File: config.mk
export PLATFORM = asap7
export DESIGN_NAME = hue_pattern_gen
export DESIGN_NICKNAME = d
export VERILOG_FILES = /design/src/rtl/hue_pattern_gen.sv
export SDC_FILE = /design/constraint.sdc
export NUM_CORES = 1
export LEC_CHECK = 0
export BUFFER_PORTS_ARGS = -buffer_cell BUFx2_ASAP7_75t_R
export CORE_UTILIZATION = 45
export CORNER = TC
export DETAILED_ROUTE_END_ITERATION = 7
export PLACE_DENSITY = 0.66
export REMOVE_ABC_BUFFERS = 1
export SETUP_SLACK_MARGIN = 2.0
export SLEW_MARGIN = 20
export SYNTH_ARGS = -nofsm -noshare
export SYNTH_HDL_FRONTEND = slang
export SYNTH_SLANG_ARGS = --single-unit
File: constraint.sdc
# times in ps, capacitances in fF
create_clock -name clk -period 960 [get_ports clk]
set_input_delay 96 -clock clk [delete_from_list [all_inputs] [get_ports clk]]
set_output_delay 96 -clock clk [all_outputs]
set_load 3 [all_outputs]
File: src/rtl/hue_pattern_gen.sv
// LED pattern source: one GRB pixel per LED per frame from a 1536-step hue wheel, brightness-scaled.
// Latency >=3 cycles per pixel (CALC, SCALE, PRESENT); pix_addr/pix_color held stable while pix_ready is low.
module hue_pattern_gen #(
    parameter int NUM_LEDS       = 150,
    parameter int ADDR_W         = 16,
    parameter int HUE_STEP_LED   = 17,
    parameter int HUE_STEP_FRAME = 17,
    parameter int FRAME_DIV      = 2**20
) (
    input  logic              clk,
    input  logic              rst,
    input  logic              enable,
    input  logic [1:0]        mode,
    input  logic [7:0]        brightness,
    output logic              pix_valid,
    input  logic              pix_ready,
    output logic [ADDR_W-1:0] pix_addr,
    output logic [23:0]       pix_color,
    output logic              frame_done
);
    typedef enum logic [2:0] {
        S_IDLE, S_START, S_CALC, S_SCALE, S_PRESENT, S_DONE, S_WAIT
    } state_t;

    localparam logic [1:0] M_RAINBOW = 2'd0;
    localparam logic [1:0] M_CHASE   = 2'd2;
    localparam logic [1:0] M_OFF     = 2'd3;

    state_t      r_state;
    logic [1:0]  r_mode;
    logic [10:0] r_start_hue;
    logic [10:0] r_hue;
    logic [ADDR_W-1:0] r_chase;
    logic [31:0] r_wait;
    logic [7:0]  r_r, r_g, r_b;

    logic [10:0] w_calc_hue;
    logic [7:0]  w_f, w_nf;
    logic [7:0]  w_r, w_g, w_b;
    logic        w_dark;
    logic [15:0] w_bscale;
    logic [7:0]  w_sr, w_sg, w_sb;

    // Hue sums stay below 3072, so one conditional subtract brings them back into 0..1535.
    function automatic logic [10:0] hue_add(input logic [10:0] a, input logic [10:0] b);
        logic [11:0] s;
        s = {1'b0, a} + {1'b0, b};
        if (s >= 12'd1536)
            s = s - 12'd1536;
        return s[10:0];
    endfunction

    assign w_calc_hue = (r_mode == M_RAINBOW) ? r_hue : r_start_hue;
    assign w_f        = w_calc_hue[7:0];
    assign w_nf       = ~w_calc_hue[7:0];
    assign w_dark     = (r_mode == M_OFF) || ((r_mode == M_CHASE) && (pix_addr != r_chase));

    always_comb begin
        w_r = 8'd0;
        w_g = 8'd0;
        w_b = 8'd0;
        case (w_calc_hue[10:8])
            3'd0: begin w_r = 8'hFF; w_g = w_f;   w_b = 8'h00; end
            3'd1: begin w_r = w_nf;  w_g = 8'hFF; w_b = 8'h00; end
            3'd2: begin w_r = 8'h00; w_g = 8'hFF; w_b = w_f;   end
            3'd3: begin w_r = 8'h00; w_g = w_nf;  w_b = 8'hFF; end
            3'd4: begin w_r = w_f;   w_g = 8'h00; w_b = 8'hFF; end
            3'd5: begin w_r = 8'hFF; w_g = 8'h00; w_b = w_nf;  end
            default: begin w_r = 8'd0; w_g = 8'd0; w_b = 8'd0; end
        endcase
    end

    assign w_bscale = {8'd0, brightness} + 16'd1;
    assign w_sr     = 8'((16'(r_r) * w_bscale) >> 8);
    assign w_sg     = 8'((16'(r_g) * w_bscale) >> 8);
    assign w_sb     = 8'((16'(r_b) * w_bscale) >> 8);

    always_ff @(posedge clk or posedge rst) begin
        if (rst) begin
            r_state     <= S_IDLE;
            r_mode      <= 2'd0;
            r_start_hue <= 11'd0;
            r_hue       <= 11'd0;
            r_chase     <= '0;
            r_wait      <= 32'd0;
            r_r         <= 8'd0;
            r_g         <= 8'd0;
            r_b         <= 8'd0;
            pix_valid   <= 1'b0;
            pix_addr    <= '0;
            pix_color   <= 24'd0;
            frame_done  <= 1'b0;
        end else begin
            case (r_state)
                S_IDLE: begin
                    if (enable)
                        r_state <= S_START;
                end
                S_START: begin
                    r_mode   <= mode;
                    r_hue    <= r_start_hue;
                    pix_addr <= '0;
                    r_state  <= S_CALC;
                end
                S_CALC: begin
                    r_r     <= w_dark ? 8'd0 : w_r;
                    r_g     <= w_dark ? 8'd0 : w_g;
                    r_b     <= w_dark ? 8'd0 : w_b;
                    r_state <= S_SCALE;
                end
                S_SCALE: begin
                    pix_color <= {w_sg, w_sr, w_sb};
                    pix_valid <= 1'b1;
                    r_state   <= S_PRESENT;
                end
                S_PRESENT: begin
                    if (pix_ready) begin
                        pix_valid <= 1'b0;
                        if (pix_addr == ADDR_W'(NUM_LEDS - 1)) begin
                            frame_done <= 1'b1;
                            r_state    <= S_DONE;
                        end else begin
                            pix_addr <= pix_addr + ADDR_W'(1);
                            r_hue    <= hue_add(r_hue, 11'(HUE_STEP_LED));
                            r_state  <= S_CALC;
                        end
                    end
                end
                S_DONE: begin
                    frame_done  <= 1'b0;
                    r_start_hue <= hue_add(r_start_hue, 11'(HUE_STEP_FRAME));
                    r_chase     <= (r_chase == ADDR_W'(NUM_LEDS - 1)) ? '0 : r_chase + ADDR_W'(1);
                    r_wait      <= 32'd0;
                    r_state     <= (FRAME_DIV == 0) ? S_IDLE : S_WAIT;
                end
                S_WAIT: begin
                    if (r_wait == 32'(FRAME_DIV - 1))
                        r_state <= S_IDLE;
                    else
                        r_wait <= r_wait + 32'd1;
                end
                default: r_state <= S_IDLE;
            endcase
        end
    end
endmodule

==> results of run 1 <==
[flip-flops by register name (all words and copies together), names as in the netlist]
register,cells
r_chase,16
r_mode,2
r_wait,32
r_g,8
r_b,8
frame_done,1
pix_addr,16
r_hue,11
r_start_hue,11
r_r,8
r_state,3
pix_color,24
pix_valid,1
[routing by layer]
layer	global-route usage (%)	vias to the layer above
M1	-	5289
M2	21.5	8169
M3	18.5	685
M4	2.52	68
M5	1.91	0
M6	0	0
M7	0	-
[final timing paths]
check / from / end / slack [ps]
setup / recovery: r_b[5] / pix_color[6] / 131
hold / removal: mode[0] / r_mode[0] / 27
max in group asynchronous: rst / r_hue[7] / 752
hold reg to reg: pix_color[23] / pix_color[23] / 58
setup reg to reg: r_b[5] / pix_color[6] / 131
min in group asynchronous: rst / pix_color[16] / 36
[placed cells by master (no fill, tap or decap), drive strengths merged, types with 20 or more instances in the layout]
cell	instances
AND2	61
AND3	75
AO21	114
AO32	32
BUF	100
DFFASRHQN	141
FA	92
INV	239
MAJ	27
NAND2	73
NOR2	160
OA21	50
OA211	20
OAI21	35
OR2	61
OR3	84
OR4	21
TIEHI	141
XNOR2	95
XOR2	46
[worst max-delay path: cells and delay by family, from the launching register on]
kind                     cells  cell delay [ps]
AND/OR/NAND/NOR              4              113
buffers and inverters        4              114
AO/OA/AOI/OAI                8              208
XOR/XNOR                     1               33
adder cells (fa/ha/maj)      7              280
flip-flops                   1               55
[stage by stage]
| stage | hold slack, ps | worst slack (ps) | instance area (sq um) |
|---|---|---|---|
| 3_3_place_gp | 58.4 | 49.9 | 212 |
| 5_1_grt | 16.3 | 98.4 | 217 |
| 2_1_floorplan | 56.0 | 92.5 | 201 |
| 3_5_place_dp | 58.4 | 44.1 | 212 |
| 6_report | 26.7 | 131 | 217 |
| 4_1_cts | 19.4 | 133 | 217 |
[where the power goes]
group          internal (mW)  switching (mW)
Sequential            0.0969               0
Combinational        0.00708          0.0218
Clock                 0.0955          0.0724
[final cells by class]
type,instances,area (sq um)
fillers,2354,227
inverters,232,10.2
well taps,156,4.55
flip-flops and latches,141,53.5
clock buffers,25,4.39
multi-input cells,1150,132
tie cells,141,6.17
clock inverters,7,0.656
repair buffers,75,6.34
[kinds of logic (layout without fill, tap and decap cells)]
kind of cell	Yosys count	after routing	share of synthesized area [%]
AND/OR/NAND/NOR	568	568	25.2
adder cells (fa/ha/maj)	119	119	11.1
XOR/XNOR	141	141	11.2
other	1	141	0.0217
AO/OA/AOI/OAI	322	322	17.7
flip-flops	141	141	26.5
buffers and inverters	323	339	8.35
==> impl_results.md, run 1 <==
- Status: finished, final reports clean
- Worst skew pair latency: between 90 and 100 ps
- Hold depth: 2
- Synth top area share: 26.5%
- Rows: 78
- Initial Util: 45.4%
- I/O pin cnt: 56
- Largest net degree at the start of global routing: 74
- Core area: 445 sq um
- Endpoint class of the critical path: flop
- Distinct cells, synth: 44
- Area leader, netlist: DFFASRHQNx1
- M2 wire length: 1.54 mm
- Routed wl M4: 299 um
- Synthesis Warnings: 1
- Syn_area_per_cell: 0.125 sq um
- Total design power: 0.294 mW
- Reg2Reg Depth: 24
- PortBufs: 55
- Relative slew slack: 33.4%
- Crit path kind: flop to flop
- GRT overflow: 0
- M3 routed WL: 1.98 mm
- Ys flop type: DFFASRHQNx1
- Pwr/cell area: 1350 nW/um^2
- Vias per cell: 7.37
- F_max: between 1000 and 1500 MHz
- Crit-path max FO: 14
- DR iter-0 viols: 380
- CTS Root Cell: BUFx4
- DR top layer: M5
- Fin nets: 1,864
- First-pass GRT wire length: approximately 6.4 mm
- Final setup vio count: 0
- Detailed-route DRC error count: 0
- H-tree Lvls: 4
- Most common library cells after synthesis: INVx1 (230), NOR2x1 (160), DFFASRHQNx1 (141), AO21x1 (113), XNOR2x2 (94)
- Worst path arrival time: 899 ps
- Sequential area share after synthesis: 26.5%
- CP cell instances: BUFx3 > INVx1 > AND2x2 > NOR2x1 > AO21x1 > AO32x1 > AO21x1 > AO21x1 > FAx1 > INVx1 > FAx1 > INVx1 > FAx1 > AND2x2 > OR3x1 > AO31x2 > OA211x2 > MAJx2 > MAJx2 > OA22x2 > MAJx2 > MAJx2 > XOR2x2 > AO21x1
- Via count: approximately 14,000
- # Post-CTS Setup Buffers: 0
- Placer Congestion: just under 0.6
- Tightest Hold Check Type: primary input to flop
- Startpoint types: flop
- Inserted Clock Buffers: 17
- Pre-antenna DRT Iters: 4
- CTS sink cnt: approximately 140
- CTS tree: done
- Max Root-Sink Buffers: 2
- Final hold violation count: 0
- Final Max Slew Viols: 0
- Max stage delay on crit path: 65 ps
- Syn-to-layout area delta: 7.65%
- Die Ht: 23.2 um
- DP Wirelength: 2.95 mm
- PostCTS Resize Cnt: 0
- Antenna Cells: 0
- Fin crit share: 86.3%
- CP max stage cell: FAx1
- Vias in the first global route: 13,000
- FF+latch count, synth: 141
- Most numerous cell in the Yosys netlist: INVx1
- Clock Skew: 7.21 ps
- DRT antenna net count: 0
- Largest cells by area after synthesis: DFFASRHQNx1 (26%), FAx1 (9.3%), XNOR2x2 (7.5%)
- CTS Hold Bufs: 0
- Share of cells above drive strength 1: 27.7%
- GR Util All Layers: roughly 9%
- Unrepaired setup endpoints after global routing: false
- Inst Count DP: around 1,900
- Worst slew pin tran: about 210 ps
- Final cell count without fillers: approximately 1,900
- CP required: between 1000 and 1500 ps
- Final TNS setup: 0 ps
- Max VDD drop: 0.841 mV
- Cells after synthesis: approximately 1,600
- Die X: 23.2 um
- Register clock-pin slew on the reported worst setup and hold paths: 16 ps
- Asr flop ratio synth: 100%
- Total of max-cap violations: 0
- Die area: approximately 540 sq um
- Routed WL: 3.90 mm
- Core occupancy in the finished layout: 48.9%
- LEAKAGE: approximately 200 nW
- Tmin final: between 800 and 900 ps
- Synthesized area: 202 sq um
- Drt wl/cell: around 2.0 um
Note: power is estimated with default switching activity, not from simulation.
==> inputs of run 2 (changes only) <==
--- a/config.mk
+++ b/config.mk
@@ -6,10 +6,10 @@
 export NUM_CORES = 1
 export LEC_CHECK = 0
 export BUFFER_PORTS_ARGS = -buffer_cell BUFx2_ASAP7_75t_R
-export CORE_UTILIZATION = 45
+export CORE_UTILIZATION = 57
 export CORNER = TC
 export DETAILED_ROUTE_END_ITERATION = 7
-export PLACE_DENSITY = 0.66
+export PLACE_DENSITY = 0.79
 export REMOVE_ABC_BUFFERS = 1
 export SETUP_SLACK_MARGIN = 2.0
 export SLEW_MARGIN = 20
==> constraint.sdc (replaced) <==
# times in ps, capacitances in fF
create_clock -name clk -period 750 [get_ports clk]
set_input_delay 75 -clock clk [delete_from_list [all_inputs] [get_ports clk]]
set_output_delay 75 -clock clk [all_outputs]
set_load 3 [all_outputs]
==> run 2 against run 1 <==
- setup slack worse by 120 ps
- clock skew shrank 1.0 ps
- sequential power up 28%
- hold slack worse by 16 ps
- critical endpoint unchanged
==> impl_results.md, run 2 (same netlist as run 1, synthesis figures left out) <==
- Share of cells above drive strength 1: 32.7% (was 27.7%)
- Startpoint types: flop (unchanged)
- Fin crit share: 98.9% (was 86.3%)
- M3 routed WL: 2.12 mm (was 1.98 mm)
- Relative slew slack: 29.9% (was 33.4%)
- DR top layer: M5 (unchanged)
- Crit-path max FO: 3 (was 14)
- GR Util All Layers: 11.2% (was 9.10%)
- Final TNS setup: 0 ps (unchanged)
- CP cell instances: INVx1 > AND2x2 > NOR2x1 > AO21x1 > AO32x1 > AO21x1 > AO21x1 > FAx1 > INVx1 > FAx1 > INVx1 > FAx1 > AND2x2 > OR3x1 > AO31x2 > OA211x2 > MAJx2 > MAJx2 > OA22x2 > MAJx2 > MAJx2 > XOR2x2 > AO21x1 (was BUFx3 > INVx1 > AND2x2 > NOR2x1 > AO21x1 > AO32x1 > AO21x1 > AO21x1 > FAx1 > INVx1 > FAx1 > INVx1 > FAx1 > AND2x2 > OR3x1 > AO31x2 > OA211x2 > MAJx2 > MAJx2 > OA22x2 > MAJx2 > MAJx2 > XOR2x2 > AO21x1)
- DRT antenna net count: 0 (unchanged)
- Worst path arrival time: 808 ps (was 899 ps)
- Rows: 69 (was 78)
- Worst skew pair latency: 88 ps (was 92 ps)
- Largest net degree at the start of global routing: 95 (was 74)
- M2 wire length: 1.37 mm (was 1.54 mm)
- Core area: 350 sq um (was 445 sq um)
- Max Root-Sink Buffers: 2 (unchanged)
- LEAKAGE: 224 nW (was 200 nW)
- Regs by FF count: r_wait x32, pix_color x24 (unchanged)
- Pre-antenna DRT Iters: 4 (unchanged)
- Fin nets: 1,993 (was 1,864)
- Status: finished, final reports clean (unchanged)
- Worst slew pin tran: 224 ps (was 213 ps)
- Detailed-route DRC error count: 0 (unchanged)
- Unrepaired setup endpoints after global routing: true (was false)
- Register clock-pin slew on the reported worst setup and hold paths: 16 ps (about the same)
- CP max stage cell: DFFASRHQNx1 (was FAx1)
- Syn-to-layout area delta: 13.0% (was 7.65%)
- PortBufs: 55 (unchanged)
- Tmin final: 742 ps (was 829 ps)
- Routed wl M4: 404 um (was 299 um)
- Inst Count DP: 1,996 (was 1,893)
- Max stage delay on crit path: 65 ps (about the same)
- Most frequent cells in the layout: INVx1 (229), NOR2x1 (159), DFFASRHQNx1 (141), TIEHIx1 (141), BUFx3 (141) (was INVx1 (229), NOR2x1 (160), DFFASRHQNx1 (141), TIEHIx1 (141), AO21x1 (113))
- CTS Hold Bufs: 0 (unchanged)
- Reg area: 53.5 sq um (unchanged)
- Most common cell after layout, fill and taps aside: INVx1 (unchanged)
- Clock Skew: 6.20 ps (was 7.21 ps)
- Die Ht: 20.8 um (was 23.2 um)
- Crit path kind: flop to flop (unchanged)
- Crit path buf inv count: 3 (was 4)
- Final Max Slew Viols: 0 (unchanged)
- Worst path top cell family by delay: adder cells (unchanged)
- Final setup vio count: 0 (unchanged)
- F_max: 1350 MHz (was 1210 MHz)
- Largest register FFs: 32 (unchanged)
- Post-DP Area: 222 sq um (was 212 sq um)
- CTS sink cnt: 141 (unchanged)
- DP Wirelength: 3.10 mm (was 2.95 mm)
- I/O pin cnt: 56 (unchanged)
- Tightest Hold Check Type: primary input to flop (unchanged)
- Cell area after layout: 228 sq um (was 217 sq um)
- Final cell count without fillers: 2,038 (was 1,927)
- Die X: 20.8 um (was 23.2 um)
- Max VDD drop: 1.27 mV (was 0.841 mV)
- Die area: 434 sq um (was 537 sq um)
- Routed WL: 3.97 mm (was 3.90 mm)
- GRT overflow: 0 (unchanged)
- Total of max-cap violations: 0 (unchanged)
- Drt wl/cell: 1.95 um (was 2.02 um)
- Vias in the first global route: 13,800 (was 13,000)
- Placer Congestion: 0.640 (was 0.583)
- First-pass GRT wire length: 6.45 mm (was 6.39 mm)
- Largest Register: r_wait (unchanged)
- Pwr/cell area: 1680 nW/um^2 (was 1350 nW/um^2)
- Antenna Cells: 0 (unchanged)
- Via count: 15,000 (was 14,200)
- Inserted Clock Buffers: 17 (unchanged)
- Pre-CTS setup slack: -77.8 ps (was 44.1 ps)
- CP required: 816 ps (was 1030 ps)
- DR iter-0 viols: 362 (was 380)
- CTS tree: done (unchanged)
- Layout fillers: 1,824 (was 2,354)
- Multi-input gate area: 132 sq um (about the same)
- Initial Util: 57.7% (was 45.4%)
- H-tree Lvls: 4 (unchanged)
- Endpoint class of the critical path: flop (unchanged)
- Final hold violation count: 0 (unchanged)
- Hold_ws: 10.9 ps (was 26.7 ps)
- CTS Root Cell: BUFx4 (unchanged)
- Setup ws final: 8.01 ps (was 131 ps)
- Vias per cell: 7.35 (was 7.37)
==> run 2: final cells by class <==
cell class / count / area share, %
clock buffer: 22 / 1.79
clock inverter: 10 / 0.511
inverter: 232 / 4.48
multi-input combinational: 1150 / 57.7
sequential: 141 / 23.4
tap: 138 / 1.76
tie: 141 / 2.70
timing repair buffer: 204 / 7.65
==> run 2: worst paths after layout <==
check,to,from,slack [ps],cells past startpoint
setup reg to reg,pix_color[6],r_b[5],8,23
min in group asynchronous,r_wait[12],rst,32,2
setup / recovery,pix_color[6],r_b[5],8,23
hold / removal,r_mode[1],mode[1],11,2
max in group asynchronous,r_wait[2],rst,542,3
hold reg to reg,pix_color[7],pix_color[7],57,1
==> run 2: timing repair <==
action / CTS / global route
setup endpoints to repair: 2 / 7
gates resized for setup: 1 / 3
pin swaps: 4 / 14
cloned: 0 / 0
setup buffers: 2 / 8
==> run 2: metal layers <==
layer  GRT usage [%]  up-vias
M1                 -     5545
M2              25.6     8390
M3              24.2      935
M4              2.39      103
M5              2.18        0
M6                 0        0
M7                 0        -
==> run 2: stage by stage <==
| stage | util, % | power, mW |
|---|---|---|
| 6_report | 65.2 | 0.383 |
| 5_1_grt | 65.2 | 0.393 |
| 4_1_cts | 65.0 | 0.383 |
| 3_5_place_dp | 63.4 | 0.168 |
| 3_3_place_gp | 63.4 | 0.167 |
| 2_1_floorplan | - | 0.153 |
==> run 2: worst reg2reg max path, stage by stage (launching register included) <==
cell and delay (ps):
DFFASRHQNx1 65, INVx1 18, AND2x2 24, NOR2x1 13, AO21x1 23, AO32x1 29, AO21x1 22, AO21x1 26
FAx1 41, INVx1 18, FAx1 43, INVx1 20, FAx1 59, AND2x2 33, OR3x1 31, AO31x2 20
OA211x2 36, MAJx2 31, MAJx2 30, OA22x2 27, MAJx2 29, MAJx2 32, XOR2x2 33, AO21x1 18
==> run 2: power by group <==
part / internal (mW) / switching [mW] / leakage [nW]
logic: 0.0125 / 0.0289 / 197
registers: 0.124 / 0 / 20.4
clock network: 0.119 / 0.0986 / 7.19
